$ cat config.mk
export PLATFORM = ihp-sg13g2
export DESIGN_NAME = aes_round_sequencer
export DESIGN_NICKNAME = d
export VERILOG_FILES = /design/src/rtl/aes_round_sequencer.sv
export SDC_FILE = /design/constraint.sdc
export NUM_CORES = 1
export LEC_CHECK = 0
export BUFFER_PORTS_ARGS = -buffer_cell sg13g2_buf_4
export CORE_UTILIZATION = 35
export CTS_BUF_LIST = sg13g2_buf_4 sg13g2_buf_8
export DETAILED_ROUTE_END_ITERATION = 10
export PLACE_DENSITY_LB_ADDON = 0.15
export SYNTH_ARGS = -nofsm -noshare
export SYNTH_HDL_FRONTEND = slang
export SYNTH_SLANG_ARGS = --single-unit
$ cat constraint.sdc
create_clock -name i_clk -period 6.25 [get_ports i_clk]
set_input_delay 0.9375 -clock i_clk [delete_from_list [all_inputs] [get_ports i_clk]]
set_output_delay 0.9375 -clock i_clk [all_outputs]
set_load 0.005 [all_outputs]
$ cat src/rtl/aes_round_sequencer.sv
// Iterative AES encryption controller: owns the cipher state, round counter and result register.
// Byte k of every 128-bit bus sits at [127-8k -: 8]; byte 0 is the most significant byte.

module aes_mix_columns (
  input  logic [127:0] i_state,
  output logic [127:0] o_state
);

  function automatic logic [7:0] xt(input logic [7:0] b);
    return {b[6:0], 1'b0} ^ (b[7] ? 8'h1b : 8'h00);
  endfunction

  for (genvar c = 0; c < 4; c++) begin : g_col
    localparam int B = 127 - 32 * c;
    logic [7:0] w_a0, w_a1, w_a2, w_a3;

    assign w_a0 = i_state[B      -: 8];
    assign w_a1 = i_state[B -  8 -: 8];
    assign w_a2 = i_state[B - 16 -: 8];
    assign w_a3 = i_state[B - 24 -: 8];

    assign o_state[B      -: 8] = xt(w_a0) ^ xt(w_a1) ^ w_a1 ^ w_a2 ^ w_a3;
    assign o_state[B -  8 -: 8] = w_a0 ^ xt(w_a1) ^ xt(w_a2) ^ w_a2 ^ w_a3;
    assign o_state[B - 16 -: 8] = w_a0 ^ w_a1 ^ xt(w_a2) ^ xt(w_a3) ^ w_a3;
    assign o_state[B - 24 -: 8] = xt(w_a0) ^ w_a0 ^ w_a1 ^ w_a2 ^ xt(w_a3);
  end

endmodule

// state   | meaning
// S_IDLE  | waiting for start
// S_KEY0  | initial AddRoundKey with round key 0
// S_ROUND | full rounds 1..NR-1
// S_LAST  | final round (no MixColumns), writes ciphertext
// S_DONE  | one-cycle completion pulse
module aes_round_sequencer #(
  parameter int NR = 10
) (
  input  logic         i_clk,
  input  logic         i_reset,
  input  logic         i_start,
  input  logic         i_abort,
  input  logic [127:0] i_plaintext,
  output logic         o_busy,
  output logic         o_done,
  output logic [127:0] o_ciphertext,
  output logic         o_rk_req,
  output logic [3:0]   o_rk_idx,
  input  logic [127:0] i_round_key,
  input  logic         i_rk_valid,
  output logic [127:0] o_sbsr_in,
  input  logic [127:0] i_sbsr_out
);

  localparam logic [3:0] LP_NR    = 4'(NR);
  localparam logic [3:0] LP_NR_M1 = 4'(NR - 1);

  typedef enum logic [2:0] {S_IDLE, S_KEY0, S_ROUND, S_LAST, S_DONE} state_t;

  state_t       r_fsm, w_fsm_next;
  logic [127:0] r_aes_state;
  logic [3:0]   r_round;
  logic [127:0] r_ciphertext;
  logic [127:0] w_mix;
  logic         w_commit;

  aes_mix_columns u_mix (
    .i_state (i_sbsr_out),
    .o_state (w_mix)
  );

  assign w_commit     = o_rk_req & i_rk_valid;
  assign o_sbsr_in    = r_aes_state;
  assign o_ciphertext = r_ciphertext;

  always_ff @(posedge i_clk or posedge i_reset) begin
    if (i_reset) r_fsm <= S_IDLE;
    else         r_fsm <= w_fsm_next;
  end

  always_comb begin
    w_fsm_next = r_fsm;
    if (i_abort) begin
      w_fsm_next = S_IDLE;
    end else begin
      case (r_fsm)
        S_IDLE:  if (i_start) w_fsm_next = S_KEY0;
        S_KEY0:  if (w_commit) w_fsm_next = S_ROUND;
        S_ROUND: if (w_commit && r_round == LP_NR_M1) w_fsm_next = S_LAST;
        S_LAST:  if (w_commit) w_fsm_next = S_DONE;
        S_DONE:  w_fsm_next = S_IDLE;
        default: w_fsm_next = S_IDLE;
      endcase
    end
  end

  always_comb begin
    o_busy   = (r_fsm != S_IDLE);
    o_done   = 1'b0;
    o_rk_req = 1'b0;
    o_rk_idx = 4'd0;
    case (r_fsm)
      S_KEY0: begin
        o_rk_req = 1'b1;
      end
      S_ROUND: begin
        o_rk_req = 1'b1;
        o_rk_idx = r_round;
      end
      S_LAST: begin
        o_rk_req = 1'b1;
        o_rk_idx = LP_NR;
      end
      S_DONE:  o_done = 1'b1;
      default: ;
    endcase
  end

  // Abort clears the working state but leaves the last completed result visible.
  always_ff @(posedge i_clk or posedge i_reset) begin
    if (i_reset) begin
      r_aes_state  <= '0;
      r_round      <= '0;
      r_ciphertext <= '0;
    end else if (i_abort) begin
      r_aes_state <= '0;
      r_round     <= '0;
    end else begin
      case (r_fsm)
        S_IDLE: if (i_start) begin
          r_aes_state <= i_plaintext;
          r_round     <= 4'd0;
        end
        S_KEY0: if (w_commit) begin
          r_aes_state <= r_aes_state ^ i_round_key;
          r_round     <= 4'd1;
        end
        S_ROUND: if (w_commit) begin
          r_aes_state <= w_mix ^ i_round_key;
          r_round     <= r_round + 4'd1;
        end
        S_LAST: if (w_commit) begin
          r_ciphertext <= i_sbsr_out ^ i_round_key;
        end
        default: ;
      endcase
    end
  end

endmodule
==> Word-level counts from Yosys, hierarchy flattened <==
Cells that the tools add are included.
{ "classes": {"add_sub_neg": 1, "eq_ne": 10, "n_mux": 35, "n_bitwise": 85, "n_reduce_logical": 8} }
{ "op_table": {"columns": ["op", "count"], "rows": [
  ["XOR 8 bit", 80],
  ["2-to-1 mux 128 bit", 4],
  ["one-hot mux 128 bit (3 select lines)", 1],
  ["XOR 128 bit", 3],
  ["2-to-1 mux 5 bit", 16],
  ["2-to-1 mux 4 bit", 4],
  ["2-to-1 mux 3 bit", 5],
  ["!= test 3 bit, second input constant", 5],
  ["one-hot mux 3 bit (4 select lines)", 1],
  ["one-hot mux 4 bit (3 select lines)", 1],
  ["one-hot mux 4 bit (2 select lines)", 1],
  ["AND reduction 4 bit", 2],
  ["equality test 3 x 2 -> 1 bit, second input constant", 2],
  ["adder 4 x 1 -> 4 bit, second input constant", 1],
  ["equality test 4 bit, second input constant", 1],
  ["nonzero test 4 bit", 1],
  ["equality test 3 x 1 -> 1 bit, second input constant", 1],
  ["equality test 3 bit, second input constant", 1],
  ["logical NOT 3 bit", 1],
  ["AND reduction 3 bit", 1],
  ["nonzero test 3 bit", 1],
  ["OR reduction 3 bit", 1],
  ["2-to-1 mux 1 bit", 2],
  ["AND 1 bit", 1],
  ["other kinds (2)", 2]
]} }
{ "word_totals": {"regBits": 263, "inputBits": 389, "output_inout_bits": 263, "wordCells": 143} }

==> Logic depth before layout (Yosys ltp) <==
Gate-level depths: netlist of the first run.
{ "logic_depth": {"ltp_word": 10, "depth_mapped": 10} }

==> By module <==
A second synthesis of the first run with hierarchy kept.
{ "hier_totals": {"hier_cells": 2175, "hier_area_um2": 35477.5} }
{ "modules_own_cells": {"columns": ["mod", "n_inst", "cells_per_inst", "area_per_inst_um2", "seq_area_each_um2"], "rows": [
  ["aes_round_sequencer", 1, 1731, 29025.5, 12884.1],
  ["aes_mix_columns", 1, 444, 6452.0, 0.0]
]} }

==> Least setup slack after synthesis of the first run <==
Ideal clock, no wire load.
{ "synth_path": {"path_kind": "in2reg", "startpoint": "input i_sbsr_out[127]", "endpoint": "register r_aes_state[120] (netlist: o_sbsr_in[120])", "setup_ns": 0.120, "arrival_time_ns": 1.765, "required_time_ns": 6.130, "slack_ns": 4.365, "path_stages": 7, "n_path_buf": 2, "cell_sequence": "buf_1 -> xnor2_1 -> buf_2 -> xnor2_1 -> mux2_1 -> nor4_2 -> nand3b_1"} }
{ "synth_between": {"elab_chain_len": 10} }
{ "synth_lines": {"columns": ["element", "line", "text"], "rows": [
  ["start, declared", "52", "input logic [127:0] i_sbsr_out"],
  ["2-to-1 mux 5 bit", "10", "return {b[6:0], 1'b0} ^ (b[7] ? 8'h1b : 8'h00);"],
  ["XOR 8 bit", "10", null],
  ["XOR 8 bit (4 in a row)", "22", "assign o_state[B -: 8] = xt(w_a0) ^ xt(w_a1) ^ w_a1 ^ w_a2 ^ w_a3;"],
  ["XOR 128 bit", "139", "r_aes_state <= w_mix ^ i_round_key;"],
  ["2-to-1 mux 128 bit", "138", "S_ROUND: if (w_commit) begin"],
  ["one-hot mux 128 bit (3 select lines)", "129", "case (r_fsm)"],
  ["2-to-1 mux 128 bit", "125", "end else if (i_abort) begin"],
  ["end signal, assigned", "131", "r_aes_state <= i_plaintext;"],
  ["end signal, assigned", "135", "r_aes_state <= r_aes_state ^ i_round_key;"],
  ["end signal, assigned", "139", null],
  ["end, declared", "61", "logic [127:0] r_aes_state;"]
]} }
Every way passes these cells. The select of a mux whose other input is x is not followed.
A chain may end at the register's enable or synchronous reset.

==> Worst setup path in the final report of the first run <==
{ "layout_path": {"startpoint": "register r_fsm[1]", "endpoint": "output o_rk_idx[2]"} }
{ "layout_between": {"elab_chain_len": 2, "elab_cells_between_ends": 3, "cone_classes": "2 x eq/ne; 1 x mux"} }
{ "layout_lines": {"columns": ["element", "line", "text"], "rows": [
  ["start, declared", "60", "state_t r_fsm, w_fsm_next;"],
  ["start signal, assigned", "78", "else r_fsm <= w_fsm_next;"],
  ["equality test 3 x 2 -> 1 bit", "102", "case (r_fsm)"],
  ["one-hot mux 4 bit (2 select lines) (*)", "102", null],
  ["end, declared", "48", "output logic [3:0] o_rk_idx,"]
]} }
Mark *: on every way between the ends. The rest lies on a longest branch, timed or not.

==> out/metrics.csv, run 1 <==
metric,value,unit
status,completed,
maxSlewHeadroom,68.0,%
synth_area_leaders,"dfrbpq_1, xnor2_1, o21ai_1, mux2_1, a22oi_1",
pwr-share-clk,20.8,%
coreArea,106000,sq um
drt-initial-drc-count,978,
leakage,4010,nW
holdBufCountCts,0,
cts.path.max_buffers,3,
r2r_slack,3.69,ns
reg2reg_to,o_sbsr_in[2],
taps,0,
rsz0062_at_grt,no,
internal-power,4.00,mW
synth_area_leader_cell,dfrbpq_1,
htreeDepth,3,
path_buf_inv,2,
cts_sinks,263,
vias_per_cell,6.14,
fmax,356,MHz
cp_slowest_cell,nor2_1,
power_density,114,nW/um^2
first_global_vias,20100,
fin_worst_skew,0.0172,ns
yosys_warnings,1,
vias,18800,
start_util,35.3,%
final_common_cell,buf_4,
fill_cells,6537,
portBuffers,651,
area_delta_synth_final,25.0,%
critPathLaunchType,flop,
hold_viol,0,
final_cell_mix,"buf_4, xnor2_1, o21ai_1",
hold_path_end,o_ciphertext[39],
antenna_found_initial,0,
power_switching,1.33,mW
die_w,362,microns
clock_latency,0.33,ns
grt_pass1_wl,170000,microns
endpoint_kind,output port,
min_period_over_period,44.9,%
cts_root_buffer,buf_8,
numCtsBuffers,43,
fin_tns_setup,0,ns
syn_area_per_cell,15.6,sq um
placed_area,45600,sq um
gr-total-overflow,0,
min_path_cells,2,
worstHoldPathType,flop to flop,
syn_inst,2399,
worst_pin_slew,0.802,ns
setup_viol,0,
postRouteAntennaNets,0,
nets,3442,
critPathArrivalTime,1.87,ns
crit-reg2reg-launch,r_fsm[1],
synth-main-ff-cell,dfrbpq_1,
drt_first_pass_iters,5,
track_usage,11.7,%
dieArea,131000,sq um
cp_max_fo,7,
p_sw_share,25.0,%
synth_top_area_share,34.4,%
maxCapViolations,0,
ir_worst_vdd,2.37,mV
grt_max_degree,9,
hpwl,103000,microns
path_class,flop to output port,
cp_cell_sequence,nand2b_1 -> nor2_1 -> buf_1 -> and2_1 -> buf_4,
critPathMaxStageDelay,0.41,ns
ys_seq_area_share,34.4,%
diodes,0,
io_pins,652,
drv_fanout,0,
synth_seq_cells,263,
cts-resized-gates,0,
holdWs,0.284,ns
clkTransAtPathRegs,0.04,ns
cp_top_family,simple AND/OR/NAND/NOR gates,
cp.depth,5,
rows,86,
netlist_area,37400,sq um
r2r_cells,11,
postRouteWirelength,120000,microns
drive_above_1_share,24.9,%
synth_nets,2788,
combPwrFrac,27.0,%
postCtsSetupRepairBufs,0,
die_h,362,microns
seq_power_share,52.2,%
place_congestion,0.606,
crit_required,5.31,ns
cts_tree,done,
fin_area,46800,sq um
synth_cell_type_count,33,
final_max_slew_viol_count,0,
wl_per_cell,39.3,microns
drc,0,
min_from,o_ciphertext[39],
fin_crit,2.81,ns
worst max path at each step:
stage,endpoint,from,slack [ns]
global route,o_rk_idx[2],r_fsm[1],3.16
floorplan,o_ciphertext[0],i_reset,0.66
CTS,o_rk_idx[2],r_fsm[1],3.28
finish,o_rk_idx[2],r_fsm[1],3.44
detailed placement,o_sbsr_in[2],i_rk_valid,3.21
global placement,o_sbsr_in[6],i_rk_valid,3.27
synthesized netlist by cell type, types with 2 or more instances:
master,instances
xnor2_1,545
a221oi_1,23
a21o_1,8
nor4_2,51
nor3_1,76
nand4_1,2
buf_8,24
buf_2,89
xor2_1,38
a21oi_1,8
buf_1,121
nand2b_1,2
buf_16,7
inv_1,88
nor2b_1,2
and3_2,6
nand3b_1,54
nor2_2,2
dfrbpq_1,263
mux2_1,82
or2_1,2
o21ai_1,275
buf_4,25
nor2_1,94
nand3_1,34
or4_1,27
and3_1,42
and2_1,89
nor4_1,9
nand2_1,184
a22oi_1,125
power by group through the flow:
stage | clock network, mW | logic, mW | registers [mW]
after floorplan | 0 | 0.763 | 2.80
after global placement | 0 | 1.43 | 2.81
after detailed placement | 0 | 1.44 | 2.81
after CTS | 1.11 | 1.45 | 2.79
after global routing | 1.18 | 1.56 | 2.81
final | 1.11 | 1.44 | 2.79
kinds of logic after synthesis:
| group | Yosys count | synth area share (%) |
|---|---|---|
| AOI/OAI and AO/OA | 439 | 11.6 |
| xor gates and xnor gates | 583 | 22.6 |
| and+or+nand+nor | 677 | 18.2 |
| muxes | 82 | 3.97 |
| buffers and inverters | 355 | 9.13 |
| DFF | 263 | 34.4 |
routing by layer:
layer | up-vias | wire (microns) | GRT usage, %
Metal1 | 9575 | - | -
Metal2 | 8899 | 54000 | 24.2
Metal3 | 326 | 64500 | 22.3
Metal4 | 6 | 1740 | 0.0225
Metal5 | - | 162 | 0.0468
state kept, by name, indices dropped and copies added, names as in the netlist:
signal        count
o_ciphertext    128
r_fsm             3
o_sbsr_in       128
r_round           4
worst reg2reg max path: cells and delay by family, from the launching register on:
family | cells | stage delay [ns]
AOI/OAI and AO/OA | 2 | 0.35
DFF | 1 | 0.26
buffers and inverters | 6 | 1.36
and+or+nand+nor | 1 | 0.07
muxes | 2 | 0.38
per-stage QoR:
step           utilization, %  worst slack (ns)  cells  total power [mW]
2_1_floorplan               -             0.663   2399              3.57
3_3_place_gp             43.0              3.27   3008              4.23
3_5_place_dp             43.0              3.21   3008              4.25
4_1_cts                  44.1              3.28   3061              5.35
5_1_grt                  44.1              3.16   3061              5.55
6_report                 44.1              3.44   3061              5.34
final cells by class:
class / count / area (sq um) / share of cell area (%)
Inverter: 89 / 486 / 1.04
Multi-Input combinational cell: 1781 / 21100 / 45.2
Timing Repair Buffer: 875 / 11100 / 23.7
Sequential cell: 263 / 12900 / 27.5
Clock inverter: 2 / 12.7 / 0.0271
Clock buffer: 51 / 1200 / 2.57
Power figures use the tool's default switching activity.
==> inputs of run 2 (changes only) <==
--- a/config.mk
+++ b/config.mk
@@ -5,6 +5,7 @@
 export SDC_FILE = /design/constraint.sdc
 export NUM_CORES = 1
 export LEC_CHECK = 0
+export ABC_AREA = 1
 export BUFFER_PORTS_ARGS = -buffer_cell sg13g2_buf_4
 export CORE_UTILIZATION = 35
 export CTS_BUF_LIST = sg13g2_buf_4 sg13g2_buf_8
==> constraint.sdc (replaced) <==
create_clock -name i_clk -period 2.4 [get_ports i_clk]
set_input_delay 0.36 -clock i_clk [delete_from_list [all_inputs] [get_ports i_clk]]
set_output_delay 0.36 -clock i_clk [all_outputs]
set_load 0.005 [all_outputs]
==> run 2 against run 1 <==
Compared with the run above:
- first-iteration DRC count rose by 10%
- non-clock buffer count rose by 48
- largest cell class unchanged
- largest power group is now combinational cells
- critical endpoint is now o_sbsr_in[74]
- sequential power rose to 3.4 times the previous value
- utilization fell by 1.3 points
- combinational power rose to 8.5 times the previous value
- total power rose to 4.6 times the previous value
==> out/metrics.csv, run 2 <==
metric,value,unit,change
synth_nets,4107,,was 2788
fin_util,42.8,%,was 44.1%
io_pins,652,,unchanged
htreeDepth,3,,unchanged
taps,0,,unchanged
wl_per_cell,31.8,microns,was 39.3 microns
syn_inst,3718,,was 2399
worstHoldPathType,input pin to flop,,was flop to flop
cts_sinks,263,,unchanged
maxSlewHeadroom,82.8,%,was 68.0%
crit_required,2.61,ns,was 5.31 ns
finalWorstSetupSlack,0.426,ns,was 3.44 ns
placed_area,54200,sq um,was 45600 sq um
antenna_found_initial,0,,unchanged
yosys_warnings,1,,unchanged
dp_slack,0.394,ns,was 3.21 ns
dieArea,157000,sq um,was 131000 sq um
status,completed,,unchanged
hold_viol,0,,unchanged
min_period_over_period,82.2,%,
final_cell_mix,"nand2_1, buf_4, xnor2_1",,"was buf_4, xnor2_1, o21ai_1"
p_total,24.6,mW,was 5.34 mW
dp.cells,4376,,was 3008
numCtsBuffers,43,,unchanged
worst_pin_slew,0.432,ns,was 0.802 ns
drt_first_pass_iters,4,,was 5
p_sw_share,36.3,%,was 25.0%
hpwl,121000,microns,was 103000 microns
power_switching,8.93,mW,was 1.33 mW
postRouteWirelength,141000,microns,was 120000 microns
clkTransAtPathRegs,0.04,ns,about the same
gr-total-overflow,0,,unchanged
cts-resized-gates,0,,unchanged
netlist_area,45700,sq um,was 37400 sq um
cts_tree,done,,unchanged
internal-power,15.6,mW,was 4.00 mW
synth_seq_cells,263,,unchanged
die_w,396,microns,was 362 microns
synth_cell_type_count,25,,was 33
pwr-share-clk,11.7,%,was 20.8%
portBuffers,651,,unchanged
seq_power_share,38.8,%,was 52.2%
drt-initial-drc-count,1077,,was 978
combPwrFrac,49.5,%,was 27.0%
critPathArrivalTime,2.19,ns,was 1.87 ns
diodes,0,,unchanged
synth_area_leaders,"dfrbpq_1, nand2_1, xnor2_1, nand3_1, inv_1",,"was dfrbpq_1, xnor2_1, o21ai_1, mux2_1, a22oi_1"
holdBufCountCts,0,,unchanged
critPathLaunchType,flop,,unchanged
synth_area_leader_cell,dfrbpq_1,,unchanged
final_max_slew_viol_count,0,,unchanged
synthTopCellsByCount,"nand2_1, xnor2_1, nand3_1",,"was xnor2_1, o21ai_1, dfrbpq_1"
register_area,12900,sq um,unchanged
synth.most_common_cell,nand2_1,,was xnor2_1
die_h,396,microns,was 362 microns
ir_worst_vdd,25.1,mV,was 2.37 mV
leakage,4930,nW,was 4010 nW
track_usage,11.5,%,was 11.7%
nets,4810,,was 3442
coreArea,129000,sq um,was 106000 sq um
drive_above_1_share,23.3,%,was 24.9%
grt_pass1_wl,204000,microns,was 170000 microns
layout.cells.non_filler,4429,,was 3061
area_delta_synth_final,21.3,%,was 25.0%
fin_tns_setup,0,ns,unchanged
vias,24800,,was 18.8k
grt_max_degree,9,,unchanged
fin_crit,1.97,ns,
ys_seq_area_share,28.2,%,was 34.4%
setup_viol,0,,unchanged
drv_fanout,0,,unchanged
fmax,507,MHz,
rows,95,,was 86
fin_area,55400,sq um,was 46800 sq um
cts_root_buffer,buf_8,,unchanged
first_global_vias,25600,,was 20.1k
syn_area_per_cell,12.3,sq um,was 15.6 sq um
rsz0062_at_grt,no,,unchanged
cts.path.max_buffers,3,,unchanged
multi_input_area,27600,sq um,was 21100 sq um
endpoint_kind,flop,,was output port
clock_latency,0.33,ns,about the same
postCtsSetupRepairBufs,0,,unchanged
maxCapViolations,0,,unchanged
drc,0,,unchanged
vias_per_cell,5.59,,was 6.14
fin_worst_skew,0.0207,ns,was 0.0172 ns
synth_top_area_share,28.2,%,was 34.4%
cp_max_fo,8,,was 7
postRouteAntennaNets,0,,unchanged
start_util,35.3,%,about the same
synth-main-ff-cell,dfrbpq_1,,unchanged
final_common_cell,nand2_1,,was buf_4
place_congestion,0.609,,was 0.606
path_class,flop to flop,,was flop to output port
fill_cells,8359,,was 6537
holdWs,0.248,ns,was 0.284 ns
power_density,444,nW/um^2,was 114 nW/um^2
==> run 2: cell types whose count changed after synthesis, sizes merged, moves of 138 or more <==
cell    previous run  this run
a21oi              8       263
nand2b             2       140
inv               89       379
o21ai            275         3
nand3             34       434
nand2            184      1217
==> run 2: layout make-up <==
cell class	instances	share of cell area, %
multi-input cells	2811	49.9
clock buffers	51	2.17
flip-flops and latches	263	23.3
clock inverters	2	0.0229
repair buffers	923	20.9
inverters	379	3.74
==> run 2: logic make-up after synthesis <==
| logic type | count (synthesis) | synth area share (%) |
|---|---|---|
| AOI/OAI and AO/OA | 268 | 6.78 |
| xor gates and xnor gates | 607 | 19.3 |
| buffers and inverters | 644 | 11.3 |
| DFF | 263 | 28.2 |
| and+or+nand+nor | 1936 | 34.4 |
==> run 2: metal layers <==
layer / wire [microns] / GRT usage [%] / part of all wire [%]
Metal5: 1 / 0 / 0.00071
Metal4: 2610 / 0.106 / 1.8
Metal3: 68100 / 20.2 / 48
Metal2: 70300 / 26.0 / 50
==> run 2: worst paths after layout <==
| check | startpoint | endpoint | slack (ns) | cells past startpoint |
|---|---|---|---|---|
| worst max-delay path | r_fsm[2] | o_sbsr_in[74] | 0.43 | 13 |
| worst min-delay path | i_round_key[34] | o_ciphertext[34] | 0.25 | 3 |
| worst max register to register | r_fsm[2] | o_sbsr_in[74] | 0.43 | 13 |
| min in group asynchronous | i_reset | o_ciphertext[102] | 0.53 | 3 |
| max in group asynchronous | i_reset | o_sbsr_in[70] | 1.44 | 5 |
| worst min register to register | o_ciphertext[26] | o_ciphertext[26] | 0.31 | 2 |
==> run 2: power by group through the flow <==
stage	clock (mW)	combinational, mW	sequential, mW
finish	2.88	12.2	9.55
global route	3.11	13.5	9.72
CTS	2.92	12.3	9.55
detailed placement	0	12.3	9.59
global placement	0	12.1	9.60
floorplan	0	7.46	9.37
==> run 2: critical path, cell delays in order (launching register included) <==
cell and delay, ns:
dfrbpq_1 0.19, inv_1 0.08, nand2_1 0.09, nor2_1 0.15, buf_8 0.13, buf_2 0.15, buf_2 0.16, buf_1 0.15
buf_1 0.22, nand3_1 0.26, nand3_1 0.08, nand3_1 0.11, nand2_2 0.05, nand2_2 0.04
